File: config.mk
export PLATFORM = ihp-sg13g2
export DESIGN_NAME = panel_clock_sequencer
export DESIGN_NICKNAME = d
export VERILOG_FILES = /design/src/rtl/panel_clock_sequencer.sv
export SDC_FILE = /design/constraint.sdc
export NUM_CORES = 1
export LEC_CHECK = 0
export ABC_AREA = 1
export BUFFER_PORTS_ARGS = -buffer_cell sg13g2_buf_2
export CORE_UTILIZATION = 30
export CTS_BUF_LIST = sg13g2_buf_16
export DETAILED_ROUTE_END_ITERATION = 8
export PLACE_DENSITY_LB_ADDON = 0.3
export SYNTH_ARGS = -nofsm -noshare
export SYNTH_HDL_FRONTEND = slang
export SYNTH_SLANG_ARGS = --single-unit
File: constraint.sdc
create_clock -name clk -period 5.1 [get_ports clk]
set_input_delay 1.02 -clock clk [delete_from_list [all_inputs] [get_ports clk]]
set_output_delay 1.02 -clock clk [all_outputs]
set_load 0.01 [all_outputs]
File: src/rtl/panel_clock_sequencer.sv
// panel_clock_sequencer: turns front-panel auto/step/inject controls into CPU clock-enable pulses
// and sequences panel DataBus injection. Define PANEL_STEP_COUNT_EN to add the step_count output.
module panel_clock_sequencer #(
    parameter int unsigned AUTO_DIV        = 50000000,
    parameter int unsigned DEBOUNCE_CYCLES = 1000000,
    parameter int unsigned INJ_HOLD        = 4
) (
    input  logic        clk,
    input  logic        reset,
    input  logic        auto_en,
    input  logic        step_btn,
    input  logic        inject_req,
    input  logic [7:0]  inject_data,
    input  logic        ar_load_req,
    input  logic        cpu_halt,
    output logic        cpu_clk_en,
    output logic        bus_drive_en,
    output logic [7:0]  bus_data,
    output logic        ar_load,
`ifdef PANEL_STEP_COUNT_EN
    output logic [15:0] step_count,
`endif
    output logic [2:0]  state_dbg
);

    localparam int unsigned DIV_W  = $clog2(AUTO_DIV);
    localparam int unsigned DB_W   = $clog2(DEBOUNCE_CYCLES + 1);
    localparam int unsigned HOLD_W = $clog2(INJ_HOLD + 1);

    typedef enum logic [2:0] {
        IDLE   = 3'd0,
        RUN    = 3'd1,
        STEP   = 3'd2,
        INJECT = 3'd3,
        SETTLE = 3'd4
    } state_t;

    state_t            state, state_nxt;
    logic [3:0]        sync_meta, sync_q;
    logic              auto_s, step_s, inj_s, arl_s;
    logic              inj_prev, inj_edge;
    logic              step_db, step_rise;
    logic [DB_W-1:0]   db_cnt;
    logic              step_pending, step_pending_nxt, pend_clr;
    logic [DIV_W-1:0]  div, div_nxt;
    logic [HOLD_W-1:0] hold_cnt, hold_nxt, hold_inc;
    logic              do_ar, do_ar_nxt;
    logic              start_inj;
    logic              cpu_clk_en_nxt, bus_drive_en_nxt, ar_load_nxt;
    logic [7:0]        bus_data_nxt;

    assign {auto_s, step_s, inj_s, arl_s} = sync_q;
    assign inj_edge  = inj_s & ~inj_prev;
    assign step_rise = step_s && !step_db && (db_cnt == DB_W'(DEBOUNCE_CYCLES - 1));
    assign hold_inc  = hold_cnt + HOLD_W'(1);
    assign state_dbg = state;

    // Two-flop synchronisers for the asynchronous panel controls
    always_ff @(posedge clk or posedge reset) begin
        if (reset) begin
            sync_meta <= '0;
            sync_q    <= '0;
            inj_prev  <= 1'b0;
        end else begin
            sync_meta <= {auto_en, step_btn, inject_req, ar_load_req};
            sync_q    <= sync_meta;
            inj_prev  <= inj_s;
        end
    end

    // Debounce: the button must differ from the accepted level for DEBOUNCE_CYCLES samples in a row
    always_ff @(posedge clk or posedge reset) begin
        if (reset) begin
            db_cnt  <= '0;
            step_db <= 1'b0;
        end else if (step_s == step_db) begin
            db_cnt <= '0;
        end else if (db_cnt == DB_W'(DEBOUNCE_CYCLES - 1)) begin
            db_cnt  <= '0;
            step_db <= step_s;
        end else begin
            db_cnt <= db_cnt + DB_W'(1);
        end
    end

    // State, counters and registered outputs
    always_ff @(posedge clk or posedge reset) begin
        if (reset) begin
            state        <= IDLE;
            div          <= '0;
            hold_cnt     <= '0;
            do_ar        <= 1'b0;
            step_pending <= 1'b0;
            cpu_clk_en   <= 1'b0;
            bus_drive_en <= 1'b0;
            bus_data     <= '0;
            ar_load      <= 1'b0;
        end else begin
            state        <= state_nxt;
            div          <= div_nxt;
            hold_cnt     <= hold_nxt;
            do_ar        <= do_ar_nxt;
            step_pending <= step_pending_nxt;
            cpu_clk_en   <= cpu_clk_en_nxt;
            bus_drive_en <= bus_drive_en_nxt;
            bus_data     <= bus_data_nxt;
            ar_load      <= ar_load_nxt;
        end
    end

    // Next-state and next-output logic; an inject edge outranks ticks and steps
    always_comb begin
        state_nxt        = state;
        div_nxt          = div;
        hold_nxt         = hold_cnt;
        do_ar_nxt        = do_ar;
        cpu_clk_en_nxt   = 1'b0;
        bus_drive_en_nxt = 1'b0;
        bus_data_nxt     = '0;
        ar_load_nxt      = 1'b0;
        pend_clr         = 1'b0;
        start_inj        = 1'b0;

        case (state)
            IDLE: begin
                if (auto_s) begin
                    state_nxt = RUN;
                    div_nxt   = '0;
                end else if (inj_edge) begin
                    start_inj = 1'b1;
                end else if (step_pending) begin
                    pend_clr = 1'b1;
                    if (!cpu_halt) begin
                        state_nxt      = STEP;
                        cpu_clk_en_nxt = 1'b1;
                    end
                end
            end
            STEP: begin
                if (inj_edge) begin
                    start_inj = 1'b1;
                end else begin
                    state_nxt = IDLE;
                end
            end
            RUN: begin
                pend_clr = 1'b1;
                if (!auto_s) begin
                    state_nxt = IDLE;
                    div_nxt   = '0;
                end else if (inj_edge) begin
                    start_inj = 1'b1;
                end else if (div == DIV_W'(AUTO_DIV - 1)) begin
                    div_nxt        = '0;
                    cpu_clk_en_nxt = !cpu_halt;
                end else begin
                    div_nxt = div + DIV_W'(1);
                end
            end
            INJECT: begin
                if (hold_cnt == HOLD_W'(INJ_HOLD - 1)) begin
                    state_nxt = SETTLE;
                end else begin
                    hold_nxt         = hold_inc;
                    bus_drive_en_nxt = 1'b1;
                    bus_data_nxt     = bus_data;
                    ar_load_nxt      = do_ar && (hold_inc == HOLD_W'(INJ_HOLD - 1));
                end
            end
            SETTLE: begin
                state_nxt = auto_s ? RUN : IDLE;
                div_nxt   = '0;
            end
            default: begin
                state_nxt = IDLE;
            end
        endcase

        if (start_inj) begin
            state_nxt        = INJECT;
            div_nxt          = '0;
            hold_nxt         = '0;
            do_ar_nxt        = arl_s;
            bus_drive_en_nxt = 1'b1;
            bus_data_nxt     = inject_data;
            ar_load_nxt      = arl_s && (INJ_HOLD == 1);
        end
    end

    // A press seen while running is discarded; otherwise a new press wins over a same-cycle clear
    always_comb begin
        step_pending_nxt = pend_clr ? 1'b0 : step_pending;
        if (step_rise && state != RUN) begin
            step_pending_nxt = 1'b1;
        end
    end

`ifdef PANEL_STEP_COUNT_EN
    // Saturating count of issued CPU clock enables
    always_ff @(posedge clk or posedge reset) begin
        if (reset) begin
            step_count <= '0;
        end else if (cpu_clk_en && step_count != 16'hFFFF) begin
            step_count <= step_count + 16'd1;
        end
    end
`endif

endmodule

======== Yosys cells after proc, flatten, opt, wreduce, memory -nomap -nowiden ========
Index checks and enable logic that the tools add are counted.
operators by class
  reductions and logical operators ........ 14
  add/sub/neg operators ................... 3
  multiplexer cells ....................... 48
  bitwise logic cells ..................... 3
  equal/unequal tests ..................... 19
operator list
  operator                                              number
  two-way mux 26 bit                                    5
  case mux 26 bit (3 select lines)                      1
  two-way mux 20 bit                                    2
  two-way mux 3 bit                                     11
  adder 26 x 1 -> 26 bit (second input constant)        1
  equality test 26 bit (second input constant)          1
  two-way mux 8 bit                                     3
  two-way mux 1 bit                                     22
  adder 20 x 1 -> 20 bit (second input constant)        1
  equality test 20 bit (second input constant)          1
  inequality test 4 bit (second input constant)         4
  case mux 3 bit (5 select lines)                       1
  equality test 3 x 2 -> 1 bit (second input constant)  4
  inequality test 3 bit (second input constant)         4
  AND reduction 6 bit                                   1
  logical AND 1 bit                                     4
  case mux 1 bit (2 select lines)                       2
  AND reduction 2 bit                                   2
  nonzero test 2 bit                                    2
  nonzero test 4 bit                                    1
  adder 3 x 1 -> 3 bit (second input constant)          1
  equality test 3 x 1 -> 1 bit (second input constant)  1
  equality test 3 bit (second input constant)           1
  logical NOT 3 bit                                     1
  other kinds (8)                                       10
storage, ports and cells
  bits in registers ....................... 75
  logic and storage cells ................. 101
  input bits .............................. 15
  output and inout port bits .............. 14

======== Depth between registers and ports, before layout ========
  word-level depth ........................ 7
  mapped depth ............................ 15
  depth with buffers taken out ............ 15

======== Worst setup path after synthesis ========
OpenSTA, ideal clock, no wires.
  path type ............................... flip-flop to flip-flop
  start ................................... register db_cnt[0]
  end ..................................... register db_cnt[19]
  period minus slack after synthesis ...... 1550 ps
  path buffers ............................ 0
  library setup time ...................... 119 ps
  setup slack ............................. 3550 ps
  required time ........................... 4981 ps
  arrival time ............................ 1430 ps
  cell stages (with the launch flop) ...... 12
  path through ............................ dfrbpq_1 nand2_2 nor3_2 nand4_1 nor3_2 nand3_1 nor3_2 nand3_1 nor3_2 nand2_2 nand2b_2 nor2b_2
between the ends
  longest elaborated chain between the ends .. 3
  elaborated cells on any way between the ends .. 4
  those cells by class .................... add/sub (1); eq/ne (1); mux (2)
RTL lines
  element                                                                RTL line  source
  from (decl)                                                            43        logic [DB_W-1:0] db_cnt;
  from (signal assigned)                                                 82        db_cnt <= db_cnt + DB_W'(1);
  adder 20 x 1 -> 20 bit / equality test 20 bit (equally long branches)  82, 78
  two-way mux 20 bit *                                                   78        end else if (db_cnt == DB_W'(DEBOUNCE_CYCLES - 1)) begin
  two-way mux 20 bit *                                                   76        end else if (step_s == step_db) begin
Every way passes the cells marked *; elsewhere a longest branch is shown, timed or not.
A chain may end at the register's enable or synchronous reset.

==> impl_metrics.json <==
{
  "seq_area_sq_mm": 0.00367,
  "nFillCells": 1269,
  "n_antenna_cell": 0,
  "clk_path_buf_depth": 2,
  "synthesis.area_sq_mm": 0.00617,
  "grtUsageTotal_pct": 4.39,
  "peakVddDrop_mv": 2.71,
  "taps": 0,
  "syn_nets": 399,
  "powerDensity_mw_per_mm2": 236,
  "ys_seq_area_share_pct": 59.5,
  "worstMarginPinSlew_ns": 0.331,
  "syn_inst": 384,
  "fin_crit_ns": 2.18,
  "grt_pass1_wl_microns": 15800,
  "cts.htree.levels": 4,
  "violations": "fanout limit",
  "numClockSinks": 75,
  "ys_ff_latch": 75,
  "drv_cap": 0,
  "clk_pin_slew_worst_paths_ns": 0.02,
  "cts_setup_buffers": 0,
  "root_buffer": "buf_16",
  "leakage_uw": 0.831,
  "drive_gt1_share_pct": 12.7,
  "io_buffers": 28,
  "crit_start": "reset",
  "dp_hpwl_microns": 7170,
  "required_ns": 5.13,
  "die_w_microns": 178,
  "yosysWarnings": 1,
  "status": "finished with violations",
  "syn_avg_cell_area_sq_um": 16.1,
  "reg2reg_depth": 11,
  "synth_cell_type_count": 25,
  "setup_viol": 0,
  "slew_headroom_pct": 86.8,
  "wire_per_inst_microns": 20.8,
  "pin_count": 29,
  "tns_ns": 0,
  "dr.pass1.iters": 4,
  "hold_viol_final": 0,
  "ant_nets": 0,
  "cts_hold_buffers": 0,
  "synth-main-ff-cell": "dfrbpq_1",
  "crit_end": "div[10]",
  "start_kind": "input pin",
  "power.total_uw": 1730,
  "r2r_end": "db_cnt[19]",
  "dieHeight_microns": 178,
  "grt_pass1_vias": 2761,
  "final_cell_area_sq_mm": 0.00734,
  "worstPathMaxFanout": 8,
  "nets": 462,
  "drt_iter0_drc": 120,
  "final_cell_mix": "dfrbpq_1 (75), inv_1 (72), nand2_1 (54), nor2_1 (44), nor3_1 (35)",
  "cts_buffers": 17,
  "postPlaceCellArea_sq_mm": 0.00654,
  "die-area_sq_mm": 0.0318,
  "skew_ns": 0.0204,
  "initial_core_util_pct": 30.9,
  "final-max-slew-violation-count": 0,
  "syn2layout_area_growth_pct": 18.9,
  "drc": 0,
  "via_per_inst": 5.92,
  "clock_latency_ns": 0.22,
  "num_vias": 2664,
  "row_count": 37,
  "grt.overflow.total": 0,
  "gp_congestion": 0.450,
  "core_sq_mm": 0.0200,
  "reg2reg_setup_slack_ns": 3.27,
  "clock.fmax_ghz": 0.458,
  "fanout_violations": 1,
  "min_path_cells": 0,
  "final_common_cell": "dfrbpq_1",
  "r2r-start": "db_cnt[0]",
  "finalCritPeriodShare_pct": 42.8,
  "ctsResizeCount": 0,
  "crit_type": "input pin to asynchronous set/reset pin",
  "crit_path_end_kind": "asynchronous set/reset pin",
  "wl_microns": 9360,
  "rsz0062_at_grt": "no",
  "grt_max_degree": 17,
  "min_path_type": "flip-flop to flip-flop",
  "cts_tree": "built",
  "grt_antenna_before_repair": 0,
  "multi_input_area_sq_mm": 0.00210,
  "worstPathArrival_ns": 2.21
}
registers in the layout (all words and copies together) (netlist names), 3 cells and up:
signal / cells
sync_meta: 4
state_dbg: 3
bus_data: 8
hold_cnt: 3
db_cnt: 20
sync_q: 4
div: 26
critical path: stages:
cell   delay [ns]
buf_2        0.06
inv_1        0.16
buf_1        0.24
buf_1        0.24
buf_1        0.24
buf_1        0.25
report_power, final:
group | internal [uW] | total [uW] | switching (uW)
Sequential | 858 | 877 | 19.4
Combinational | 57.5 | 182 | 125
Clock | 482 | 674 | 191
cell usage after synthesis, drive strengths merged, types with 2 or more instances:
cell | n | area share, %
a21o | 2 | 0.41
a21oi | 12 | 1.8
a22oi | 3 | 0.53
buf | 4 | 0.47
dfrbpq | 75 | 60
inv | 67 | 5.9
mux2 | 2 | 0.59
nand2 | 56 | 6.7
nand2b | 3 | 0.53
nand3 | 22 | 3.2
nand3b | 2 | 0.41
nand4 | 5 | 0.88
nor2 | 47 | 5.7
nor2b | 4 | 0.65
nor3 | 40 | 6.5
nor4 | 7 | 1.2
o21ai | 30 | 4.4
worst min path at each step:
stage / startpoint / endpoint
6_report: sync_meta[1] / sync_q[1]
2_1_floorplan: sync_meta[0] / sync_q[0]
3_5_place_dp: sync_meta[1] / sync_q[1]
4_1_cts: sync_meta[3] / sync_q[3]
5_1_grt: sync_meta[1] / sync_q[1]
3_3_place_gp: sync_meta[0] / sync_q[0]
area by class of cell:
class / instances / share of cell area, %
Clock buffer: 17 / 10.5
Clock inverter: 5 / 0.371
Timing Repair Buffer: 48 / 5.44
Inverter: 67 / 4.97
Sequential cell: 75 / 50.0
Multi-Input combinational cell: 238 / 28.7
kinds of logic after synthesis:
family	Yosys count	synth area share (%)
DFF	75	59.5
and+or+nand+nor	188	26.2
xor gates and xnor gates	1	0.235
buffers and inverters	71	6.38
muxes	2	0.588
AOI/OAI and AO/OA	47	7.11
per-layer routing:
metal / track usage, % / wire [microns] / up-vias
Metal5: 0 / 0 / -
Metal4: 0 / 76 / 0
Metal3: 7.44 / 4590 / 27
Metal2: 10.4 / 4690 / 1191
Metal1: - / - / 1446
stage by stage:
stage	setup WS, ns	hold slack [ns]	utilization [%]	cells
global route	2.75	0.197	36.7	450
detailed placement	2.64	0.184	32.7	428
finish	2.92	0.190	36.7	450
CTS	2.88	0.191	36.7	450
global placement	2.69	0.184	32.7	428
floorplan	2.57	0.184	-	384
Power figures use the tool's default switching activity.
